$ cat src/rtl/gf_muls_scl_arb.sv
// rtl/gf_muls_scl_arb.sv - two-requester round-robin front end for a shared GF(2^2) multiply-and-scale-by-N unit
//
// Purpose:
//   Two requesters share one multiply-and-scale-by-N datapath. A round-robin
//   arbiter grants at most one operand pair per cycle into a single stage
//   register. The next edge writes the result into that requester's result slot.
//   The slot holds the result until the requester consumes it.
//
// Ports:
//   clk                  sole clock, rising edge
//   rst_n                asynchronous active-low reset
//   req{0,1}_valid       requester presents an operand pair
//   req{0,1}_ready       operand pair accepted this cycle (combinational)
//   req{0,1}_a/_b [1:0]  GF(2^2) operands, basis [Omega^2,Omega]
//   rsp{0,1}_valid       result held for requester
//   rsp{0,1}_ready       requester consumes its result
//   rsp{0,1}_q    [1:0]  result, forced to zero while rsp valid is low
//   op_count      [7:0]  accepted operations, wraps 255 -> 0

module gf_muls_scl_arb (
    input  logic       clk,
    input  logic       rst_n,
    input  logic       req0_valid,
    output logic       req0_ready,
    input  logic [1:0] req0_a,
    input  logic [1:0] req0_b,
    input  logic       req1_valid,
    output logic       req1_ready,
    input  logic [1:0] req1_a,
    input  logic [1:0] req1_b,
    output logic       rsp0_valid,
    input  logic       rsp0_ready,
    output logic [1:0] rsp0_q,
    output logic       rsp1_valid,
    input  logic       rsp1_ready,
    output logic [1:0] rsp1_q,
    output logic [7:0] op_count
);

    // Product in GF(2^2) combined with the scale by N, normal basis [Omega^2,Omega].
    function automatic logic [1:0] gf_muls_scl(input logic [1:0] a, input logic [1:0] b);
        logic t;
        logic p;
        logic q;
        t = ~(a[0] & b[0]);
        p = ~((a[1] ^ a[0]) & (b[1] ^ b[0])) ^ t;
        q = ~(a[1] & b[1]) ^ t;
        return {p, q};
    endfunction

    logic       stage_valid;
    logic       stage_id;
    logic [1:0] stage_a;
    logic [1:0] stage_b;
    logic [1:0] stage_q;
    logic       prio;        // 0: requester 0 wins a tie, 1: requester 1 wins
    logic       elig0;
    logic       elig1;
    logic       grant0;
    logic       grant1;
    logic       consume0;
    logic       consume1;
    logic       drain0;
    logic       drain1;

    assign consume0 = rsp0_valid & rsp0_ready;
    assign consume1 = rsp1_valid & rsp1_ready;

    assign drain0 = stage_valid & ~stage_id;
    assign drain1 = stage_valid &  stage_id;

    // A requester with an op still in the stage is held off. This stops two
    // results for one slot from overlapping and gives 1 op per 2 cycles per
    // requester.
    assign elig0 = req0_valid & ~drain0 & (~rsp0_valid | consume0);
    assign elig1 = req1_valid & ~drain1 & (~rsp1_valid | consume1);

    // rst_n gating keeps both readies low while reset is asserted, even if a
    // requester is already presenting.
    assign grant0 = rst_n & elig0 & (~elig1 | ~prio);
    assign grant1 = rst_n & elig1 & (~elig0 |  prio);

    assign req0_ready = grant0;
    assign req1_ready = grant1;

    assign stage_q = gf_muls_scl(stage_a, stage_b);

    // The stage always drains on the following edge. The target slot is either
    // empty or being consumed, because eligibility required that at accept time.
    always_ff @(posedge clk or negedge rst_n) begin
        if (!rst_n) begin
            stage_valid <= 1'b0;
            stage_id    <= 1'b0;
            stage_a     <= 2'b00;
            stage_b     <= 2'b00;
        end else begin
            stage_valid <= grant0 | grant1;
            if (grant0) begin
                stage_id <= 1'b0;
                stage_a  <= req0_a;
                stage_b  <= req0_b;
            end else if (grant1) begin
                stage_id <= 1'b1;
                stage_a  <= req1_a;
                stage_b  <= req1_b;
            end
        end
    end

    // The pointer moves only when an operand pair is actually taken.
    always_ff @(posedge clk or negedge rst_n) begin
        if (!rst_n) begin
            prio <= 1'b0;
        end else if (grant0) begin
            prio <= 1'b1;
        end else if (grant1) begin
            prio <= 1'b0;
        end
    end

    always_ff @(posedge clk or negedge rst_n) begin
        if (!rst_n) begin
            op_count <= 8'd0;
        end else if (grant0 | grant1) begin
            op_count <= op_count + 8'd1;
        end
    end

    // A refill from the stage takes precedence over clearing on consume, so
    // valid stays high when both happen on the same edge.
    always_ff @(posedge clk or negedge rst_n) begin
        if (!rst_n) begin
            rsp0_valid <= 1'b0;
            rsp0_q     <= 2'b00;
        end else if (drain0) begin
            rsp0_valid <= 1'b1;
            rsp0_q     <= stage_q;
        end else if (consume0) begin
            rsp0_valid <= 1'b0;
            rsp0_q     <= 2'b00;
        end
    end

    always_ff @(posedge clk or negedge rst_n) begin
        if (!rst_n) begin
            rsp1_valid <= 1'b0;
            rsp1_q     <= 2'b00;
        end else if (drain1) begin
            rsp1_valid <= 1'b1;
            rsp1_q     <= stage_q;
        end else if (consume1) begin
            rsp1_valid <= 1'b0;
            rsp1_q     <= 2'b00;
        end
    end

endmodule

$ cat config.mk
export PLATFORM = asap7
export DESIGN_NAME = gf_muls_scl_arb
export DESIGN_NICKNAME = d
export VERILOG_FILES = /design/src/rtl/gf_muls_scl_arb.sv
export SDC_FILE = /design/constraint.sdc
export NUM_CORES = 1
export LEC_CHECK = 0
export ABC_AREA = 1
export BUFFER_PORTS_ARGS = -buffer_cell BUFx2_ASAP7_75t_R
export CORE_MARGIN = 0.75
export CORE_UTILIZATION = 45
export CORNER = BC
export DETAILED_ROUTE_END_ITERATION = 6
export GPL_TIMING_DRIVEN = 0
export PLACE_DENSITY = 0.74
export SYNTH_ARGS = -nofsm -noshare
export SYNTH_HDL_FRONTEND = slang
export SYNTH_SLANG_ARGS = --single-unit
$ cat constraint.sdc
# times in ps, capacitances in fF
create_clock -name clk -period 180 [get_ports clk]
set_clock_uncertainty 20 [all_clocks]
set_input_delay 18 -clock clk [delete_from_list [all_inputs] [get_ports clk]]
set_output_delay 18 -clock clk [all_outputs]
set_load 5 [all_outputs]
After elaboration in Yosys (flattened, before gate mapping) --
Index checks and enable logic that the tools add are counted.
Storage, ports and cells: bits in registers 21, logic and storage cells 65, input port bits 14, output and inout bits 16
Operators by class: add/subtract/negate cells 1, bitwise operators 35, multiplexer cells 16, reduce and logical (&&, ||, !) cells 3
Operator list (number):
- $mux 2 | 8
- $and 1x1->1 | 15
- $not 1->1 | 11
- $add 8x1->8 const B | 1
- $mux 1 | 8
- $reduce_bool 2->1 | 3
- $or 1x1->1 | 5
- $xor 1x1->1 | 4

Depth between registers and ports, before layout --
Gate-level depths: netlist (run 1).
word-level depth 10, gate-level depth with buffers 8, depth with buffers taken out 7

Worst setup path before layout (run 1) --
No wires, ideal clock.
path kind reg2reg, from register stage_id, to register stage_a[0], stages on the path, launching flop included 8, data arrival time 151.4 ps, setup time 15.4 ps, buffers on the path 1, path slack -6.7 ps, period minus slack after synthesis 186.7 ps, path through DFFASRHQNx1 -> BUFx6f -> OAI21x1 -> NOR2x2 -> NAND2x2 -> AND2x4 -> NAND2x1 -> NAND3x1
RTL lines:
- from (decl) | RTL line 52 | logic stage_id;
- from (signal assigned) | RTL line 93 | stage_id <= 1'b0;
- from (signal assigned) | RTL line 99 | stage_id <= 1'b0;
- from (signal assigned) | RTL line 103 | stage_id <= 1'b1;
- $not 1->1 or $and 1x1->1 (tied branches) | RTL line 69, 70
- $and 1x1->1 or $not 1->1 (tied branches) | RTL line 69, 76
- $not 1->1 or $and 1x1->1 (tied branches) | RTL line 75, 76
- $and 1x1->1, on equally long branches | RTL line 75, 76
- $and 1x1->1 or $not 1->1 (tied branches) | RTL line 75, 80
- $and 1x1->1 or $or 1x1->1 (tied branches) | RTL line 80 | assign grant0 = rst_n & elig0 & (~elig1 | ~prio);
- $and 1x1->1 * | RTL line 80
- via req0_ready | RTL line 24 | output logic req0_ready,
- $mux 2 or $reduce_bool 2->1 (tied branches)
- to (signal assigned) | RTL line 100 | stage_a <= req0_a;
- to (signal assigned) | RTL line 104 | stage_a <= req1_a;
- to (decl) | RTL line 53 | logic [1:0] stage_a;
Mark *: on every way through the listed nets, which the timed path passes. The rest lies on a longest branch. A chain may end at the register's enable or synchronous reset.

Final worst setup path (run 1) --
from register stage_id, to output req0_ready
Between the ends: cells in the longest elaborated chain, start to end 7
Ends and longest elaborated chain (RTL line):
- $not 1->1 or $and 1x1->1 (tied branches) | 69, 70
- $and 1x1->1 or $not 1->1 (tied branches) | 69, 76
- $not 1->1 or $and 1x1->1 (tied branches) | 75, 76
- $and 1x1->1, on equally long branches | 75, 76
- $and 1x1->1 or $not 1->1 (tied branches) | 75, 80
- $and 1x1->1 or $or 1x1->1 (tied branches) | 80
- $and 1x1->1 * | 80
- to (decl) | 24
Mark *: on every way between the ends. The rest lies on a longest branch, timed or not.

==> results_dict.tcl, run 1 <==
set metrics [dict create \
    maximum_vdd_drop_mv 11.6 \
    worst_ep_arrival_time_ps 169 \
    diodes_inserted 0 \
    drt_iter0_drc 9 \
    required_ps 142 \
    synth_top_area_cell "DFFASRHQNx1_ASAP7_75t_R" \
    mostFrequentLayoutCells "BUFx2_ASAP7_75t_R, INVx1_ASAP7_75t_R, BUFx3_ASAP7_75t_R" \
    synth_top_area_share_pct 41.7 \
    syn-instance-count 139 \
    violations "negative setup slack" \
    track_usage_pct 8.43 \
    tns_ps -305 \
    cp.depth 6 \
    worstPathCellList "BUFx6f -> OAI21x1 -> NOR2x2 -> NAND2x2 -> AND2x4 -> BUFx6f" \
    synth_area_per_cell_um2 0.137 \
    drtAntennaViolNets 0 \
    total_leakage_power_nw 14.9 \
    maxSlewHeadroom_pct 78.1 \
    fp-row-count 23 \
    floorplan.die.height_um 8.01 \
    ys_seq_area_share_pct 41.7 \
    worstRegToRegCells 9 \
    achievable-frequency_mhz 4830 \
    tritoncts "done" \
    finalSetupViolCount 17 \
    max_cap_viol_count 0 \
    layout_commonest_cell "BUFx2_ASAP7_75t_R" \
    worst_skew_pair_latency_ps 35 \
    buffer_ports.inserted 29 \
    gp_routability_congestion 0.509 \
    cp_top_family "flip-flops" \
    final_design_area_no_fill_um2 28.4 \
    synth_area_um2 19.1 \
    worstSetupPathType "reg2out" \
    clk_path_buf_depth 2 \
    dr.pass1.iters 2 \
    hpwlAfterDp_um 256 \
    htreeDepth 1 \
    max_slew_violation_count 0 \
    r2r_setup_slack_ps -22 \
    first_global_vias 1547 \
    ioPinCount 30 \
    worst_setup_path_startpoint "stage_id$_DFFE_PN0P_" \
    count_of_clock_tree_sinks 21 \
    totalWireLength_um 413 \
    combPwrFrac_pct 62.2 \
    min_path_type "in2async" \
    cp_slowest_cell "DFFASRHQNx1_ASAP7_75t_R" \
    min_period_over_period_pct 115 \
    final_nets 255 \
    crit_end "req0_ready" \
    critical_path_buf_inv_count 2 \
    core_area_um2 40.2 \
    routed-via-count 1513 \
    grt_overflow_total 0 \
    cpPeakStageDelay_ps 46 \
    unrepaired_setup_endpoints_after_global_routing "yes" \
    dpl_cell_area_um2 23.4 \
    layout-area-overhead-vs-synth_pct 48.9 \
    synth_seq_cells 21 \
    drive_above_1_share_pct 47.1 \
    critical-path-top-cell-by-count "BUFx6f_ASAP7_75t_R" \
    power-per-cell-area_mw_per_mm2 38700 \
    pin_count_of_the_biggest_net_entering_global_routing 22 \
    die_area_um2 64.1 \
    worst_setup_hold_path_clk_slew_ps 27 \
    cts_root_buf "BUFx2_ASAP7_75t_R" \
    fillers 206 \
    initial_core_util_pct 47.4 \
    timing_worst_slew_pin_value_ps 70.1 \
    critPathMaxFanout 4 \
    route.detailed.vias_per_inst 5.29 \
    sw_frac_of_total_pct 45.5 \
    netlist-cell-type-count 24 \
    power_frac_clock_pct 7.7 \
    internal-power_mw 0.599 \
    layout_min_cycle_time_ps 207 \
    yosys_warnings 1 \
    post_drt_wl_per_cell_um 1.44 \
    remaining_drc_errors 0 \
    synth.top_cells.by_area "DFFASRHQNx1_ASAP7_75t_R, NAND2x1_ASAP7_75t_R, AOI21x1_ASAP7_75t_R" \
    grt_first_pass_wirelength_um 696 \
    r2r_start "stage_id$_DFFE_PN0P_" \
    seq_power_share_pct 30.1 \
    worst_slack_ps -27.0 \
    hold_violations 0 \
    critical_path.reg2reg.endpoint "op_count[3]$_DFFE_PN0P_" \
    crit_path_end_kind "output port" \
    start_kind "register" \
    numCtsBuffers 3 \
    power_switching_mw 0.501 \
    floorplan.die.width_um 8.01 \
    outcome "finished with violations" \
]
[sequential cells by signal (all words and copies together), names as in the netlist]
name and cells:
stage_id 1, rsp0_valid 1, stage_valid 1, stage_b 2
rsp0_q 2, rsp1_valid 1, op_count 8, rsp1_q 2
stage_a 2, prio 1
[per-stage QoR]
stage / setup WS (ps) / cells / total power, mW / utilization [%] / hold slack, ps
finish: -27.0 / 286 / 1.10 / 70.6 / 1.62
global route: -33.9 / 286 / 1.14 / 70.6 / 2.32
CTS: -26.3 / 282 / 1.07 / 69.3 / 2.24
detailed placement: -39.9 / 234 / 0.896 / 58.2 / 12.8
global placement: -36.7 / 234 / 0.887 / 58.2 / 11.9
floorplan: -5.99 / 159 / 0.790 / - / -18.9
[worst min-delay path, stage by stage]
cell and delay, ps:
BUFx2_ASAP7_75t_R 10, BUFx2_ASAP7_75t_R 18, BUFx2_ASAP7_75t_R 39
[power groups by stage]
stage	logic (mW)	registers, mW	clock network (mW)
finish	0.684	0.331	0.0851
global route	0.712	0.337	0.0925
CTS	0.651	0.332	0.0863
detailed placement	0.553	0.342	0
global placement	0.547	0.340	0
floorplan	0.455	0.335	0
[cell type report]
type / instances / area, um^2 / share of cell area, %
Inverter: 32 / 1.49 / 5.24
Timing Repair Buffer: 77 / 6.17 / 21.7
Buffer: 2 / 0.408 / 1.44
Clock buffer: 4 / 0.292 / 1.03
Tap cell: 46 / 1.34 / 4.72
Tie cell: 21 / 0.919 / 3.23
Sequential cell: 21 / 7.96 / 28.0
Multi-Input combinational cell: 83 / 9.83 / 34.6
[Yosys cell counts (all sizes together)]
cell type  count
INV           32
NAND2         22
DFFASRHQN     21
NOR2          20
AOI21         12
AO21           5
OA21           5
NAND3          4
NOR3           3
OAI21          3
XOR2           3
AND2           2
AO32           2
BUF            2
AND3           1
AOI22          1
TIEHI          1
[per-layer routing]
| metal | vias to the layer above | GRT usage [%] | wire [um] |
|---|---|---|---|
| M7 | - | 0 | 0 |
| M1 | 599 | - | - |
| M6 | 0 | 0 | 0 |
| M2 | 824 | 16.0 | 135 |
| M4 | 20 | 2.14 | 26 |
| M3 | 70 | 19.2 | 234 |
| M5 | 0 | 3.31 | 17 |
[how the worst min path moves through the flow]
stage	from	endpoint	slack, ps	cells after the start
2_1_floorplan	rst_n	op_count[0]$_DFFE_PN0P_	-19	0
3_3_place_gp	rst_n	rsp0_q[1]$_DFFE_PN0P_	12	1
3_5_place_dp	rst_n	rsp0_q[0]$_DFFE_PN0P_	13	1
4_1_cts	req1_valid	stage_id$_DFFE_PN0P_	2	5
5_1_grt	rst_n	rsp0_q[0]$_DFFE_PN0P_	2	3
6_report	rst_n	rsp0_q[0]$_DFFE_PN0P_	2	3
[cells by family (layout without fill, tap and decap cells)]
logic type                count (synthesis)  in the layout  share of synthesized area, %
xor gates and xnor gates                  3              3                          2.60
DFF                                      21             21                          41.7
buffers and inverters                    34            115                          9.63
other                                     1             21                         0.229
AOI/OAI and AO/OA                        28             28                          16.1
and+or+nand+nor                          52             52                          29.7
[what timing repair did]
item,4_1_cts,5_1_grt
setup buffers,18,4
resized for setup,17,4
gates cloned,1,0
setup endpoints to repair,16,18
hold buffers,25,0
endpoints found under the hold margin,31,0
pin swaps,17,7
Power figures use the tool's default switching activity.
==> run 2, diff against run 1 <==
--- a/config.mk
+++ b/config.mk
@@ -8,11 +8,11 @@
 export ABC_AREA = 1
 export BUFFER_PORTS_ARGS = -buffer_cell BUFx2_ASAP7_75t_R
 export CORE_MARGIN = 0.75
-export CORE_UTILIZATION = 45
+export CORE_UTILIZATION = 35
 export CORNER = BC
 export DETAILED_ROUTE_END_ITERATION = 6
 export GPL_TIMING_DRIVEN = 0
-export PLACE_DENSITY = 0.74
+export PLACE_DENSITY = 0.61
 export SYNTH_ARGS = -nofsm -noshare
 export SYNTH_HDL_FRONTEND = slang
 export SYNTH_SLANG_ARGS = --single-unit
==> results_dict.tcl, run 2 (synthesis results as in run 1) <==
set metrics [dict create \
    tritoncts "done" \
    worst_setup_path_startpoint "stage_id$_DFFE_PN0P_" \
    grt_util_m3_pct 13.5 \
    critical_path_buf_inv_count 2 \
    hold_slack_ps 3.08 \
    r2r_start "stage_id$_DFFE_PN0P_" \
    hold_violations 0 \
    maxSlewHeadroom_pct 77.5 \
    m4_usage_pct 1.91 \
    track_usage_pct 6.13 \
    totalWireLength_um 354 \
    worstPathCellList "BUFx6f -> OAI21x1 -> NOR2x2 -> NAND2x2 -> AND2x4 -> BUFx6f" \
    tns_ps -290 \
    max_cap_viol_count 0 \
    layout_commonest_cell "BUFx2_ASAP7_75t_R" \
    worst_setup_hold_path_clk_slew_ps 27 \
    sequential_cell_area_in_the_final_layout_um2 7.96 \
    power-per-cell-area_mw_per_mm2 38000 \
    globalRoutem2Util_pct 12.1 \
    worst_ep_arrival_time_ps 172 \
    required_ps 142 \
    grt_first_pass_wirelength_um 607 \
    mostFrequentLayoutCells "BUFx2_ASAP7_75t_R, INVx1_ASAP7_75t_R, DFFASRHQNx1_ASAP7_75t_R, TIEHIx1_ASAP7_75t_R, BUFx3_ASAP7_75t_R" \
    floorplan.die.width_um 8.88 \
    post_drt_wl_per_cell_um 1.22 \
    cp_slowest_cell "DFFASRHQNx1_ASAP7_75t_R" \
    min_path_type "in2reg" \
    start_kind "register" \
    cts_root_buf "BUFx2_ASAP7_75t_R" \
    first_global_vias 1464 \
    drt_iter0_drc 24 \
    unrepaired_setup_endpoints_after_global_routing "yes" \
    gp_routability_congestion 0.532 \
    critPathMaxFanout 6 \
    layout_min_cycle_time_ps 210 \
    critical-path-top-cell-by-count "BUFx6f_ASAP7_75t_R" \
    htreeDepth 1 \
    numCtsBuffers 3 \
    diodes_inserted 0 \
    cp_top_family "flip-flops" \
    dr.pass1.iters 3 \
    clk_path_buf_depth 2 \
    count_of_clock_tree_sinks 21 \
    largest_reg_flops 8 \
    hpwlAfterDp_um 237 \
    violations "negative setup slack" \
    achievable-frequency_mhz 4760 \
    worst_slack_ps -30.1 \
    remaining_drc_errors 0 \
    floorplan.die.height_um 8.88 \
    worstSetupPathType "reg2out" \
    max_flop_register "op_count" \
    core_area_um2 53.5 \
    die_area_um2 78.9 \
    min-delay-start "rsp1_ready" \
    drive_above_1_share_pct 43.8 \
    fp-row-count 27 \
    ioPinCount 30 \
    maximum_vdd_drop_mv 5.93 \
    outcome "finished with violations" \
    gr-max-usage-layer "M3" \
    crit_path_end_kind "output port" \
    grt_overflow_total 0 \
    worst_skew_pair_latency_ps 35 \
    cpPeakStageDelay_ps 46 \
    drtAntennaViolNets 0 \
    routed-via-count 1447 \
    buffer_ports.inserted 29 \
    total_leakage_power_nw 14.2 \
    initial_core_util_pct 35.6 \
    area_of_combinational_cells_with_multiple_inputs_um2 9.52 \
    final_nets 250 \
    route.detailed.vias_per_inst 5.01 \
    layout-area-overhead-vs-synth_pct 45.9 \
    timing_worst_slew_pin_value_ps 72.0 \
    max_slew_violation_count 0 \
    finalSetupViolCount 17 \
    fillers 304 \
    pin_count_of_the_biggest_net_entering_global_routing 22 \
    min_period_over_period_pct 117 \
]
-- run 2: stage by stage --
step / worst slack, ps / total power, mW / instances / util (%) / cell area, um^2
floorplan: -5.99 / 0.790 / 159 / - / 20.0
global placement: -36.7 / 0.890 / 242 / 44.2 / 23.6
detailed placement: -36.6 / 0.892 / 242 / 44.2 / 23.6
CTS: -30.0 / 1.03 / 283 / 50.8 / 27.2
global route: -35.8 / 1.10 / 289 / 52.0 / 27.8
finish: -30.1 / 1.06 / 289 / 52.0 / 27.8
-- run 2: final timing paths --
path	cells past startpoint	endpoint	slack, ps
max	6	req0_ready	-30
max in group asynchronous	4	rsp0_valid$_DFFE_PN0P_	109
max reg2reg	9	op_count[2]$_DFFE_PN0P_	-21
min reg2reg	1	op_count[6]$_DFFE_PN0P_	24
min in group asynchronous	4	rsp0_q[1]$_DFFE_PN0P_	9
min	5	rsp1_valid$_DFFE_PN0P_	3
-- run 2: area by class of cell --
type	instances	area share, %
Clock buffer	4	1.05
Timing Repair Buffer	72	20.5
Tap cell	54	5.66
Multi-Input combinational cell	83	34.2
Tie cell	21	3.30
Sequential cell	21	28.6
Inverter	32	5.24
Buffer	2	1.47
-- run 2: what timing repair did --
| item | CTS | global route |
|---|---|---|
| setup endpoints to repair | 16 | 17 |
| cloned | 1 | 0 |
| pin swaps | 10 | 6 |
| hold endpoints to repair | 31 | 4 |
| setup buffers | 11 | 5 |
| gates resized for setup | 12 | 2 |
| hold buffers | 25 | 1 |
-- run 2: routing by layer --
layer / wire length (um) / up-vias
M7: 0 / -
M6: 0 / 0
M5: 14 / 0
M4: 20 / 21
M3: 184 / 63
M2: 134 / 773
M1: - / 590
-- run 2: where the power goes --
group	leakage, nW	total [mW]	internal [mW]	switching [mW]
Clock	0.174	0.0847	0.0298	0.0549
Sequential	2.41	0.330	0.275	0.0557
Combinational	11.6	0.643	0.274	0.368
Total	14.2	1.06	0.579	0.479
-- run 2: worst reg2reg max path: stages (launching register included) --
cell	delay [ps]
DFFASRHQNx1_ASAP7_75t_R	46
BUFx6f_ASAP7_75t_R	17
OAI21x1_ASAP7_75t_R	14
NOR2x2_ASAP7_75t_R	14
BUFx3_ASAP7_75t_R	17
NAND2x2_ASAP7_75t_R	9
NAND2x2_ASAP7_75t_R	16
BUFx12f_ASAP7_75t_R	19
AOI21x1_ASAP7_75t_R	9
AOI21x1_ASAP7_75t_R	10
==> run 3, diff against run 2 <==
--- a/config.mk
+++ b/config.mk
@@ -12,7 +12,8 @@
 export CORNER = BC
 export DETAILED_ROUTE_END_ITERATION = 6
 export GPL_TIMING_DRIVEN = 0
-export PLACE_DENSITY = 0.61
+export PLACE_DENSITY = 0.59
+export RECOVER_POWER = 50
 export SYNTH_ARGS = -nofsm -noshare
 export SYNTH_HDL_FRONTEND = slang
 export SYNTH_SLANG_ARGS = --single-unit
==> constraint.sdc (replaced) <==
# times in ps, capacitances in fF
create_clock -name clk -period 230 [get_ports clk]
set_clock_uncertainty 20 [all_clocks]
set_input_delay 23 -clock clk [delete_from_list [all_inputs] [get_ports clk]]
set_output_delay 23 -clock clk [all_outputs]
set_load 5 [all_outputs]
==> results_dict.tcl, run 3 (synthesis results as in run 1) <==
set metrics [dict create \
    min_path_cells 6 \
    route.detailed.vias_per_inst 5.15 \
    grt_overflow_total 0 \
    tns_ps 0 \
    routed-via-count 1391 \
    hpwlAfterDp_um 254 \
    layout_commonest_cell "BUFx2_ASAP7_75t_R" \
    totalWireLength_um 344 \
    drtAntennaViolNets 0 \
    layout_min_cycle_time_ps 222 \
    count_of_clock_tree_sinks 21 \
    final_nets 231 \
    worst_skew_pair_latency_ps 35 \
    track_usage_pct 5.89 \
    power-per-cell-area_mw_per_mm2 30500 \
    mostFrequentLayoutCells "BUFx2_ASAP7_75t_R, INVx1_ASAP7_75t_R, DFFASRHQNx1_ASAP7_75t_R, TIEHIx1_ASAP7_75t_R, NAND2x1_ASAP7_75t_R" \
    ioPinCount 30 \
    outcome "complete, no violations" \
    diodes_inserted 0 \
    core_area_um2 53.5 \
    r2r_setup_slack_ps 18 \
    min_path_type "in2reg" \
    worst_setup_hold_path_clk_slew_ps 26 \
    achievable-frequency_mhz 4510 \
    tritoncts "done" \
    pre_cts_slack_ps 5.16 \
    start_kind "register" \
    htreeDepth 1 \
    grt_first_pass_wirelength_um 586 \
    largest_reg_flops 8 \
    unrepaired_setup_endpoints_after_global_routing "no" \
    layout-area-overhead-vs-synth_pct 35.2 \
    worstSetupPathType "reg2out" \
    dr.pass1.iters 3 \
    maxSlewHeadroom_pct 77.1 \
    min_period_over_period_pct 96.4 \
    floorplan.die.width_um 8.88 \
    pin_count_of_the_biggest_net_entering_global_routing 22 \
    worst_slack_ps 8.27 \
    post_drt_wl_per_cell_um 1.27 \
    critPathMaxFanout 6 \
    floorplan.die.height_um 8.88 \
    fp-row-count 27 \
    worst_ep_arrival_time_ps 179 \
    timing_worst_slew_pin_value_ps 73.3 \
    buffer_ports.inserted 29 \
    first_global_vias 1410 \
    crit_path_end_kind "output port" \
    max_flop_register "op_count" \
    maximum_vdd_drop_mv 5.47 \
    required_ps 187 \
    finalSetupViolCount 0 \
    cts_root_buf "BUFx2_ASAP7_75t_R" \
    numCtsBuffers 3 \
    max_slew_violation_count 0 \
    max_cap_viol_count 0 \
    hold_violations 0 \
    initial_core_util_pct 35.6 \
    worstRegToRegCells 10 \
    total_leakage_power_nw 12.3 \
    clk_path_buf_depth 2 \
    remaining_drc_errors 0 \
    gp_routability_congestion 0.536 \
    drt_iter0_drc 19 \
    drive_above_1_share_pct 35.6 \
    die_area_um2 78.9 \
]
run 3: worst paths after layout:
path,from,to
max,stage_id$_DFFE_PN0P_,req0_ready
min,req1_b[1],stage_b[1]$_DFFE_PN0P_
max reg2reg,stage_id$_DFFE_PN0P_,stage_a[0]$_DFFE_PN0P_
min reg2reg,op_count[1]$_DFFE_PN0P_,op_count[1]$_DFFE_PN0P_
max in group asynchronous,rst_n,rsp1_valid$_DFFE_PN0P_
min in group asynchronous,rst_n,rsp0_q[1]$_DFFE_PN0P_
run 3: worst max-delay path, stage by stage (launching register included):
cell	delay, ps
DFFASRHQNx1_ASAP7_75t_R	46
BUFx6f_ASAP7_75t_R	18
OAI21x1_ASAP7_75t_R	17
NOR2x2_ASAP7_75t_R	13
NAND2x2_ASAP7_75t_R	12
AND2x4_ASAP7_75t_R	18
BUFx4f_ASAP7_75t_R	16
run 3: timing repair:
action | 4_1_cts | 5_1_grt
setup buffers | 3 | 2
hold endpoints to repair | 28 | 0
resized for setup | 0 | 2
pin swaps | 1 | 0
gates cloned | 0 | 0
hold buffers | 19 | 0
setup endpoints to repair | 1 | 2
run 3: final cells by class:
| type | instances | area (um^2) |
|---|---|---|
| Fill cell | 301 | 27.7 |
| Multi-Input combinational cell | 83 | 9.23 |
| Sequential cell | 21 | 7.96 |
| Timing Repair Buffer | 53 | 3.98 |
| Tap cell | 54 | 1.57 |
| Inverter | 32 | 1.43 |
| Tie cell | 21 | 0.919 |
| Buffer | 2 | 0.408 |
| Clock buffer | 4 | 0.292 |
run 3: power breakdown:
group	leakage [nW]	switching, mW	internal, mW
registers	2.41	0.0462	0.215
logic	9.75	0.275	0.185
clock network	0.174	0.0427	0.0233
total	12.3	0.364	0.423
run 3: metrics by stage:
stage | cells | hold WS (ps) | util (%) | cell area, um^2 | power (mW)
2_1_floorplan | 159 | -13.9 | - | 19.9 | 0.618
3_3_place_gp | 242 | 17.6 | 44.1 | 23.6 | 0.696
3_5_place_dp | 242 | 18.0 | 44.1 | 23.6 | 0.700
4_1_cts | 268 | 0.311 | 47.8 | 25.6 | 0.788
5_1_grt | 270 | 0.458 | 48.2 | 25.8 | 0.819
6_report | 270 | 1.28 | 48.2 | 25.8 | 0.787
run 3: layer usage:
metal | wire (um) | vias up | global-route usage [%]
M1 | - | 552 | -
M2 | 139 | 764 | 12.6
M3 | 169 | 55 | 11.9
M4 | 19 | 20 | 1.80
M5 | 16 | 0 | 2.55
M6 | 0 | 0 | 0
M7 | 0 | - | 0
